[config.mk]
export PLATFORM = asap7
export DESIGN_NAME = fir_tap_sequencer
export DESIGN_NICKNAME = d
export VERILOG_FILES = /design/src/rtl/fir_pkg.sv /design/src/rtl/fir_mac.sv /design/src/rtl/fir_tap_sequencer.sv
export SDC_FILE = /design/constraint.sdc
export NUM_CORES = 2
export LEC_CHECK = 0
export ABC_AREA = 1
export BUFFER_PORTS_ARGS = -buffer_cell BUFx2_ASAP7_75t_R
export CORE_AREA = 1 1 28.5 28.7
export CORNER = TC
export DETAILED_ROUTE_END_ITERATION = 12
export DIE_AREA = 0 0 29.5 29.7
export PLACE_DENSITY = 0.69
export SYNTH_ARGS = -nofsm -noshare
export SYNTH_HDL_FRONTEND = slang
export SYNTH_SLANG_ARGS = --single-unit
[constraint.sdc]
# times in ps, capacitances in fF
create_clock -name clk -period 2460 [get_ports clk]
set_input_delay 738 -clock clk [delete_from_list [all_inputs] [get_ports clk]]
set_output_delay 738 -clock clk [all_outputs]
set_load 2 [all_outputs]
[src/rtl/fir_pkg.sv]
// -----------------------------------------------------------------------------
// fir_pkg
// Shared definitions for the FIR tap sequencer slice:
//   - default widths/depths (DEF_*), used as parameter defaults by the modules
//   - sequencer state encoding
//   - rounding-constant helper for the round-half-up output stage
// -----------------------------------------------------------------------------
package fir_pkg;

  localparam int DEF_TAPS  = 66;  // history entries / coefficients
  localparam int DEF_DW    = 32;  // sample and output width (signed)
  localparam int DEF_CW    = 16;  // coefficient width (signed Q1.15)
  localparam int DEF_AW    = 7;   // history / coefficient address width
  localparam int DEF_ACC_W = 56;  // accumulator width, >= DW+CW+AW
  localparam int DEF_SHIFT = 15;  // output right-shift

  typedef enum logic [2:0] {
    ST_IDLE   = 3'd0,
    ST_PUSH   = 3'd1,
    ST_SETTLE = 3'd2,
    ST_MAC    = 3'd3,
    ST_DRAIN  = 3'd4,
    ST_OUT    = 3'd5
  } fir_state_e;

  // Half an output LSB, added before the arithmetic shift so that the
  // shift rounds half up instead of flooring.
  function automatic logic [63:0] round_k(input int shift);
    return 64'd1 << (shift - 1);
  endfunction

  // Rounding constant for the default configuration.
  localparam logic [63:0] DEF_ROUND_K = 64'd1 << (DEF_SHIFT - 1);

endpackage

[src/rtl/fir_mac.sv]
// -----------------------------------------------------------------------------
// fir_mac
// Signed multiply-accumulate with synchronous clear and enable, followed by
// the round / shift / (optional) saturate stage that produces the filter
// output word.
//
// y_next is derived from the accumulator's *next* value so that the owner
// can register the final result in the same cycle the last product lands.
//
// Build option: FIR_SAT_EN - when defined the shifted result saturates to the
// signed DW range; otherwise the low DW bits are kept (two's-complement wrap).
//
// Ports:
//   clk, rst_n  clock, asynchronous active-low reset
//   clr         clear accumulator (has priority over en)
//   en          accumulate a*b this cycle
//   a           signed DW-bit history word
//   b           signed CW-bit coefficient
//   y_next      rounded/shifted result of the next accumulator value
// -----------------------------------------------------------------------------
module fir_mac
  import fir_pkg::*;
#(
  parameter int DW    = DEF_DW,
  parameter int CW    = DEF_CW,
  parameter int ACC_W = DEF_ACC_W,
  parameter int SHIFT = DEF_SHIFT
) (
  input  logic          clk,
  input  logic          rst_n,
  input  logic          clr,
  input  logic          en,
  input  logic [DW-1:0] a,
  input  logic [CW-1:0] b,
  output logic [DW-1:0] y_next
);

  localparam int PW = DW + CW;
  localparam logic signed [ACC_W-1:0] RND_K = ACC_W'(round_k(SHIFT));

  logic signed [PW-1:0]    prod_s;
  logic signed [ACC_W-1:0] prod_ext_s;
  logic signed [ACC_W-1:0] acc_q;
  logic signed [ACC_W-1:0] acc_d;
  logic signed [ACC_W-1:0] sum_s;
  logic signed [ACC_W-1:0] shifted_s;

  // Full-precision signed product, sign-extended to the accumulator width.
  always_comb begin
    prod_s     = $signed(a) * $signed(b);
    prod_ext_s = {{(ACC_W-PW){prod_s[PW-1]}}, prod_s};
  end

  // Next accumulator value: clear wins over accumulate.
  always_comb begin
    acc_d = acc_q;
    if (clr) begin
      acc_d = '0;
    end else if (en) begin
      acc_d = acc_q + prod_ext_s;
    end else begin
      acc_d = acc_q;
    end
  end

  // Accumulator register.
  always_ff @(posedge clk or negedge rst_n) begin
    if (!rst_n) begin
      acc_q <= '0;
    end else begin
      acc_q <= acc_d;
    end
  end

`ifdef FIR_SAT_EN
  logic [ACC_W-DW:0] upper_s;

  // Round half up, shift, then clamp to the signed DW range. The value fits
  // when every bit from the DW-1 sign position upward agrees.
  always_comb begin
    sum_s     = acc_d + RND_K;
    shifted_s = sum_s >>> SHIFT;
    upper_s   = shifted_s[ACC_W-1:DW-1];
    if ((&upper_s) || !(|upper_s)) begin
      y_next = shifted_s[DW-1:0];
    end else if (shifted_s[ACC_W-1]) begin
      y_next = {1'b1, {(DW-1){1'b0}}};
    end else begin
      y_next = {1'b0, {(DW-1){1'b1}}};
    end
  end
`else
  logic unused_hi_s;

  // Round half up, shift, then wrap to the low DW bits.
  always_comb begin
    sum_s       = acc_d + RND_K;
    shifted_s   = sum_s >>> SHIFT;
    y_next      = shifted_s[DW-1:0];
    unused_hi_s = ^shifted_s[ACC_W-1:DW];
  end
`endif

endmodule

[src/rtl/fir_tap_sequencer.sv]
// -----------------------------------------------------------------------------
// fir_tap_sequencer
// Sequences one FIR evaluation per accepted sample: pushes the sample into an
// external TAPS-deep history buffer, walks every tap address against an
// external coefficient ROM (both 1-cycle read latency), multiply-accumulates
// through fir_mac and emits one rounded, scaled result.
//
// Build option: FIR_SAT_EN (see fir_mac) - saturating instead of wrapping
// output.
//
// Ports:
//   clk, rst_n    clock, asynchronous active-low reset
//   sample_valid  one-cycle strobe, sample_in valid
//   sample_in     new signed sample (DW)
//   hist_en       history shift enable, one-cycle high pulse per push
//   hist_din      sample pushed into the history buffer
//   hist_addr     history read address
//   hist_dout     history read data (1-cycle latency)
//   coef_addr     coefficient ROM address, always equal to hist_addr
//   coef_data     coefficient data (1-cycle latency)
//   y_out         filter result, held until the next result
//   y_valid       one-cycle pulse when y_out updates
//   busy          high in every state except IDLE
//   overrun       high in the same cycle a sample is dropped while busy
//
// Timing with sample_valid accepted in cycle 0: hist_en in cycle 1, address 0
// in cycles 2..3 (SETTLE, first MAC), address TAPS-1 in cycle TAPS+2,
// y_valid in cycle TAPS+4, next sample accepted from cycle TAPS+5.
// -----------------------------------------------------------------------------
module fir_tap_sequencer
  import fir_pkg::*;
#(
  parameter int TAPS  = DEF_TAPS,
  parameter int DW    = DEF_DW,
  parameter int CW    = DEF_CW,
  parameter int AW    = DEF_AW,
  parameter int ACC_W = DEF_ACC_W,
  parameter int SHIFT = DEF_SHIFT
) (
  input  logic          clk,
  input  logic          rst_n,
  input  logic          sample_valid,
  input  logic [DW-1:0] sample_in,
  output logic          hist_en,
  output logic [DW-1:0] hist_din,
  output logic [AW-1:0] hist_addr,
  input  logic [DW-1:0] hist_dout,
  output logic [AW-1:0] coef_addr,
  input  logic [CW-1:0] coef_data,
  output logic [DW-1:0] y_out,
  output logic          y_valid,
  output logic          busy,
  output logic          overrun
);

  localparam logic [AW-1:0] LAST_ADDR = AW'(TAPS - 1);

  fir_state_e    state_q,   state_d;
  logic          hist_en_q, hist_en_d;
  logic [DW-1:0] hist_din_q, hist_din_d;
  logic [AW-1:0] addr_q,    addr_d;
  logic [DW-1:0] y_out_q,   y_out_d;
  logic          y_valid_q, y_valid_d;
  logic          busy_q,    busy_d;

  logic          mac_clr_s;
  logic          mac_en_s;
  logic [DW-1:0] y_next_s;

  // MAC control. Read data trails the address by one cycle, so the first MAC
  // cycle (address 0 just issued) has nothing to accumulate; DRAIN picks up
  // the product for the last address.
  always_comb begin
    mac_clr_s = (state_q == ST_SETTLE);
    mac_en_s  = ((state_q == ST_MAC) && (addr_q != '0)) ||
                (state_q == ST_DRAIN);
  end

  fir_mac #(
    .DW    (DW),
    .CW    (CW),
    .ACC_W (ACC_W),
    .SHIFT (SHIFT)
  ) u_mac (
    .clk    (clk),
    .rst_n  (rst_n),
    .clr    (mac_clr_s),
    .en     (mac_en_s),
    .a      (hist_dout),
    .b      (coef_data),
    .y_next (y_next_s)
  );

  // Next-state and next-output logic for the sequencer.
  always_comb begin
    state_d    = state_q;
    hist_en_d  = 1'b0;
    hist_din_d = hist_din_q;
    addr_d     = addr_q;
    y_out_d    = y_out_q;
    y_valid_d  = 1'b0;

    case (state_q)
      ST_IDLE: begin
        if (sample_valid) begin
          hist_din_d = sample_in;
          hist_en_d  = 1'b1;
          state_d    = ST_PUSH;
        end else begin
          state_d    = ST_IDLE;
        end
      end
      ST_PUSH: begin
        // Address 0 is presented during SETTLE and the first MAC cycle.
        addr_d  = '0;
        state_d = ST_SETTLE;
      end
      ST_SETTLE: begin
        state_d = ST_MAC;
      end
      ST_MAC: begin
        if (addr_q == LAST_ADDR) begin
          state_d = ST_DRAIN;
        end else begin
          addr_d  = addr_q + AW'(1);
        end
      end
      ST_DRAIN: begin
        // y_next_s already includes the final product accumulated this cycle.
        y_out_d   = y_next_s;
        y_valid_d = 1'b1;
        state_d   = ST_OUT;
      end
      ST_OUT: begin
        state_d = ST_IDLE;
      end
      default: begin
        state_d = ST_IDLE;
      end
    endcase

    busy_d = (state_d != ST_IDLE);
  end

  // Sequencer state and registered outputs.
  always_ff @(posedge clk or negedge rst_n) begin
    if (!rst_n) begin
      state_q    <= ST_IDLE;
      hist_en_q  <= 1'b0;
      hist_din_q <= '0;
      addr_q     <= '0;
      y_out_q    <= '0;
      y_valid_q  <= 1'b0;
      busy_q     <= 1'b0;
    end else begin
      state_q    <= state_d;
      hist_en_q  <= hist_en_d;
      hist_din_q <= hist_din_d;
      addr_q     <= addr_d;
      y_out_q    <= y_out_d;
      y_valid_q  <= y_valid_d;
      busy_q     <= busy_d;
    end
  end

  assign hist_en   = hist_en_q;
  assign hist_din  = hist_din_q;
  assign hist_addr = addr_q;
  assign coef_addr = addr_q;
  assign y_out     = y_out_q;
  assign y_valid   = y_valid_q;
  assign busy      = busy_q;
  // The drop must be flagged in the cycle the strobe arrives, so this is the
  // one output decoded combinationally from the input and registered busy.
  assign overrun   = sample_valid & busy_q;

endmodule

## Word-level counts from Yosys, hierarchy flattened

Cells that the tools add are included.
W data, S select, Z words.

| operators by class | value |
|---|---|
| $add $sub $neg | 3 |
| multipliers | 1 |
| eq/ne operators | 6 |
| mux-type cells | 10 |
| bitwise operators | 1 |
| reduce and logical (&&, ||, !) cells | 8 |

Operator list:

| cell | count |
|---|---|
| $mux W56 | 2 |
| $add A56 B48 Y56 | 1 |
| $mul A32 B16 Y48 | 1 |
| $add A47 B16 Y47 const B | 1 |
| $pmux W3 S5 | 1 |
| $pmux W7 S2 | 1 |
| $add A7 B1 Y7 const B | 1 |
| $eq A7 B7 Y1 const B | 1 |
| $mux W7 | 1 |
| $reduce_bool A7 Y1 | 1 |
| $eq A3 B2 Y1 const B | 2 |
| $mux W1 | 4 |
| $reduce_and A2 Y1 | 2 |
| $eq A3 B1 Y1 const B | 1 |
| $eq A3 B3 Y1 const B | 1 |
| $logic_not A3 Y1 | 1 |
| $mux W3 | 1 |
| $reduce_bool A3 Y1 | 1 |
| $ne A2 B2 Y1 const B | 1 |
| $reduce_bool A2 Y1 | 1 |
| $and A1 B1 Y1 | 1 |
| $logic_and A1 B1 Y1 | 1 |
| $logic_or A1 B1 Y1 | 1 |

| word-level totals | value |
|---|---|
| flip-flop bits (word level) | 133 |
| bits of input ports | 83 |
| output and inout port bits | 82 |
| word-level logic and storage cells | 37 |

## Logic depth before layout (Yosys ltp)

| depth | value |
|---|---|
| depth in word-level cells | 6 |
| mapped depth | 34 |
| gate-level depth less buffers | 32 |

## Modules after synthesis

A second synthesis with hierarchy kept.

| second synthesis, totals | value |
|---|---|
| cells, all modules | 3,380 |
| area total of the unflattened synthesis | 369.895 um^2 |

Modules (own cells, without submodules):

| module | times used | cells an instance | area an instance (um^2) | seq. area each (um^2) |
|---|---|---|---|---|
| fir_mac | 1 | 3,016 | 316.736 | 17.817 |
| fir_tap_sequencer | 1 | 364 | 53.159 | 29.189 |

## Worst setup path before layout

OpenSTA, ideal clock, no wires.

| timing | value |
|---|---|
| path kind | input to register |
| start point | in coef_data[3] |
| end point | reg y_out_q[25], in the netlist y_out[25] |
| setup time | 26.5 ps |
| arrival time | 1,664.1 ps |
| required time | 2,433.5 ps |
| path slack | 769.4 ps |
| stages on the path | 28 |
| path buffers | 2 |
| cell sequence | BUFx2 -> BUFx2 -> NAND2x1 -> FAx1 -> FAx1 -> INVx1 -> NAND3x1 -> INVx1 -> FAx1 -> INVx1 -> XOR2x2 -> FAx1 -> NOR2x1 -> AO21x2 -> AOI21x1 -> OAI21x1 -> AOI21x1 -> XNOR2x2 -> OAI21x1 -> NOR2x1 -> NAND3x1 -> NOR3x1 -> NAND2x2 -> NOR2x2 -> NAND2x2 -> NOR2x1 -> XOR2x2 -> OAI21x1 |

| between the ends | value |
|---|---|
| cells in the longest elaborated chain, start to end | 5 |

Ends and longest elaborated chain:

| element | line | source |
|---|---|---|
| from (decl) | fir_tap_sequencer.sv:49 | `input logic [CW-1:0] coef_data,` |
| $mul A32 B16 Y48 | fir_mac.sv:50 | `prod_s = $signed(a) * $signed(b);` |
| $add A56 B48 Y56 | fir_mac.sv:60 | `acc_d = acc_q + prod_ext_s;` |
| $mux W56 | fir_mac.sv:59 | `end else if (en) begin` |
| $mux W56 | fir_mac.sv:57 | `if (clr) begin` |
| $add A47 B16 Y47 | fir_mac.sv:97 | `sum_s = acc_d + RND_K;` |
| to (signal assigned) | fir_tap_sequencer.sv:160 | `y_out_q <= y_out_d;` |
| to (decl) | fir_tap_sequencer.sv:62 | `logic [DW-1:0] y_out_q, y_out_d;` |

No other way between the ends.
A chain may end at the register's enable or synchronous reset.

## Worst setup path after layout

| timing | value |
|---|---|
| start point | in coef_data[3] |
| end point | reg y_out_q[25], in the netlist y_out[25] |

| between the ends | value |
|---|---|
| cells in the longest elaborated chain, start to end | 5 |

Ends and longest elaborated chain:

| element | line | source |
|---|---|---|
| $mul A32 B16 Y48 | fir_mac.sv:50 |  |
| $add A56 B48 Y56 | fir_mac.sv:60 |  |
| $mux W56 | fir_mac.sv:59 |  |
| $mux W56 | fir_mac.sv:57 |  |
| via u_mac.acc_d[21] | fir_mac.sv:44 | `logic signed [ACC_W-1:0] acc_d;` |
| $add A47 B16 Y47 | fir_mac.sv:97 |  |

The timed path passes the listed nets, and every way through them passes these cells.

==> insert_results.sql <==
INSERT INTO impl_metrics (metric_group, metric, value, unit) VALUES
('finish', 'flow.area_growth_from_synthesis', '6.24', '%'),
('timing', 'timing.setup.tns', '0', 'ps'),
('timing', 'finalHoldViolations', '0', ''),
('global_route', 'grt_pass1_wl', '12.3', 'mm'),
('finish', 'fraction_of_final_layout_cells_sized_beyond_drive_strength_1', '24.6', '%'),
('clock_network', 'clk_latency', '79', 'ps'),
('detailed_routing', 'via_count', '25300', ''),
('setup_path', 'crit_cells', '29', ''),
('timing', 'max_freq', '0.574', 'GHz'),
('worst_hold_path', 'hp-class', 'flip-flop to flip-flop', ''),
('clock_network', 'clock_buffer_count_from_cts', '17', ''),
('die', 'core', '755', 'µm²'),
('detailed_routing', 'first_pass_iters', '4', ''),
('synthesis', 'synth-seq-area-share', '12.6', '%'),
('die', 'die_h', '29.7', 'µm'),
('die', 'die_x', '29.5', 'µm'),
('synthesis', 'synth.ff_latch_count', '124', ''),
('timing', 'timing.hold.ws', '56.4', 'ps'),
('clock_network', 'worst_setup_hold_path_clk_slew', '12', 'ps'),
('outcome', 'status', 'complete, no violations', ''),
('detailed_routing', 'm3WireLength', '3.50', 'mm'),
('timing', 'finalClockSkew', '6.35', 'ps'),
('finish', 'num_antenna_cells', '0', ''),
('synthesis', 'syn_inst', '3473', ''),
('synthesis', 'avgSynthCellArea', '0.108', 'µm²'),
('global_route', 'globalRouteOverflowTotal', '0', ''),
('timing', 'setup-violations-final', '0', ''),
('clock_network', 'cts_htree_levels', '4', ''),
('finish', 'finish.utilization', '52.6', '%'),
('detailed_routing', 'detail_route.wirelength.m2', '2.90', 'mm'),
('die', 'fp.dieArea', '876', 'µm²'),
('synthesis', 'synth_area_leader_cell', 'FAx1', ''),
('setup_path', 'timing.critical_path.slowest_cell_delay', '116', 'ps'),
('timing', 'slew_violations', '0', ''),
('synthesis', 'synth_async_sr_flop_share', '100', '%'),
('setup_path', 'critPathRequiredTime', '2504', 'ps'),
('clock_network', 'cts_resized', '0', ''),
('timing', 'timing.final.crit_share', '70.8', '%'),
('placed_design', 'setup_slack_at_placement', '644', 'ps'),
('global_route', 'first_global_vias', '24900', ''),
('global_route', 'groute.usage.overall', '10.5', '%'),
('clock_network', 'cts_hold_repair.buffers', '0', ''),
('setup_path', 'worstPathBufferInverterCount', '5', ''),
('synthesis', 'yosys_warnings', '1', ''),
('synthesis', 'ys_flop_type', 'DFFASRHQNx1', ''),
('finish', 'area.sequential', '47.0', 'µm²'),
('detailed_routing', 'routedWlPerCell', '1.86', 'µm'),
('setup_path', 'end_kind', 'flip-flop', ''),
('timing', 'rsz0062_at_grt', 'no', ''),
('detailed_routing', 'drc', '0', ''),
('clock_network', 'root_buffer', 'BUFx8', ''),
('setup_path', 'worst_setup_path_start_kind', 'input port', ''),
('detailed_routing', 'detailedRoute.firstIterationViolations', '492', ''),
('setup_path', 'slowest_stage_cell_on_the_critical_path', 'FAx1', ''),
('timing', 'final_critical_path_setup_slack', '718', 'ps'),
('detailed_routing', 'm4_wirelength', '838', 'µm'),
('placed_design', 'buffer_ports.inserted', '164', ''),
('setup_path', 'path_max_fanout', '34', ''),
('clock_network', 'post_cts.repair.setup_buffers', '0', ''),
('detailed_routing', 'detail_route.vias_per_cell', '6.45', ''),
('setup_path', 'worst-r2r-cell-count', '24', ''),
('placed_design', 'dp_hpwl', '6.22', 'mm'),
('placed_design', 'globalplace.congestion', '0.607', ''),
('setup_path', 'critical-path-top-delay-family', 'simple AND/OR/NAND/NOR gates', ''),
('global_route', 'grt_max_degree', '72', ''),
('synthesis', 'synth_area', '374', 'µm²'),
('die', 'io-pin-count', '165', ''),
('detailed_routing', 'count_of_nets_left_with_antenna_violations_after_detail_routing', '0', ''),
('finish', 'nets', '4250', ''),
('run', 'drv_cap', '0', ''),
('synthesis', 'ys_top_cells_by_area', 'FAx1 28%, INVx1 13%, DFFASRHQNx1 13%, AND2x2 11%, XOR2x2 7.2%', '');
==> kinds of logic after synthesis <==
| group | Yosys count | share of synthesized area (%) |
|---|---|---|
| xor gates and xnor gates | 193 | 8.29 |
| AOI/OAI and AO/OA | 430 | 11.9 |
| DFF | 124 | 12.6 |
| buffers and inverters | 1204 | 15.1 |
| and+or+nand+nor | 1011 | 24.4 |
| adders and majority gates | 510 | 27.7 |
| other | 1 | 0.0117 |
==> cells in the mapped netlist, types with 20 or more instances <==
master,instances
INVx1,1075
FAx1,505
AND2x2,473
NOR2x1,247
NAND2x1,210
AO21x1,203
XOR2x2,169
BUFx2,124
DFFASRHQNx1,124
AOI21x1,92
OAI21x1,86
AO32x1,20
XNOR2x2,20
==> worst reg2reg max path: stages, from the launching register on <==
cell and delay [ps]:
DFFASRHQNx1 70, XOR2x2 46, FAx1 41, INVx1 21, FAx1 86, AOI21x1 40, FAx1 106, NAND2x2 48
NAND3x1 20, AOI21x1 24, OAI21x1 16, AOI21x1 22, AOI21x1 24, OAI21x1 30, NOR2x1 22, INVx1 15
AOI21x1 21, NAND2x1 24, NOR3x1 32, NAND2x2 35, NOR2x2 30, NAND2x2 33, NOR2x1 17, XOR2x2 29
OAI21x1 12
==> path summary, 6_finish.rpt <==
check                      slack, ps               to      startpoint
max reg2reg                     1566        y_out[25]  u_mac.acc_q[6]
min reg2reg                       56        y_out[13]       y_out[13]
max in group asynchronous       1566  u_mac.acc_q[13]           rst_n
min                               56        y_out[13]       y_out[13]
max                              718        y_out[25]    coef_data[3]
min in group asynchronous        680     hist_din[29]           rst_n
==> flip-flops by register name, indices dropped and copies added (netlist names) <==
signal	flops
state_q	3
busy	1
u_mac.acc_q	47
y_out	32
coef_addr	7
y_valid	1
hist_din	32
hist_en	1
==> cell type report <==
class	count	share of cell area [%]
Multi-Input combinational cell	2144	68.1
Clock inverter	10	0.246
Timing Repair Buffer	173	3.21
Sequential cell	124	11.8
Tap cell	256	1.88
Inverter	1078	11.9
Tie cell	124	1.36
Clock buffer	21	1.53
==> per-layer routing <==
metal  vias up  track usage (%)  share of wire (%)
M1        9034                -                  -
M2       14700             27.7                 40
M3        1521             20.5                 48
M4          93             2.25                 11
M5           0             1.22                1.2
M6           0                0                  0
M7           -                0                  0
==> through the flow <==
step | cells | instance area, µm²
floorplan | 3596 | 380
global placement | 3899 | 391
detailed placement | 3899 | 391
CTS | 3930 | 398
global route | 3930 | 398
finish | 3930 | 398
Power is not shown: default switching activity piles up to over one toggle a cycle in this logic, so the estimate is an artifact.
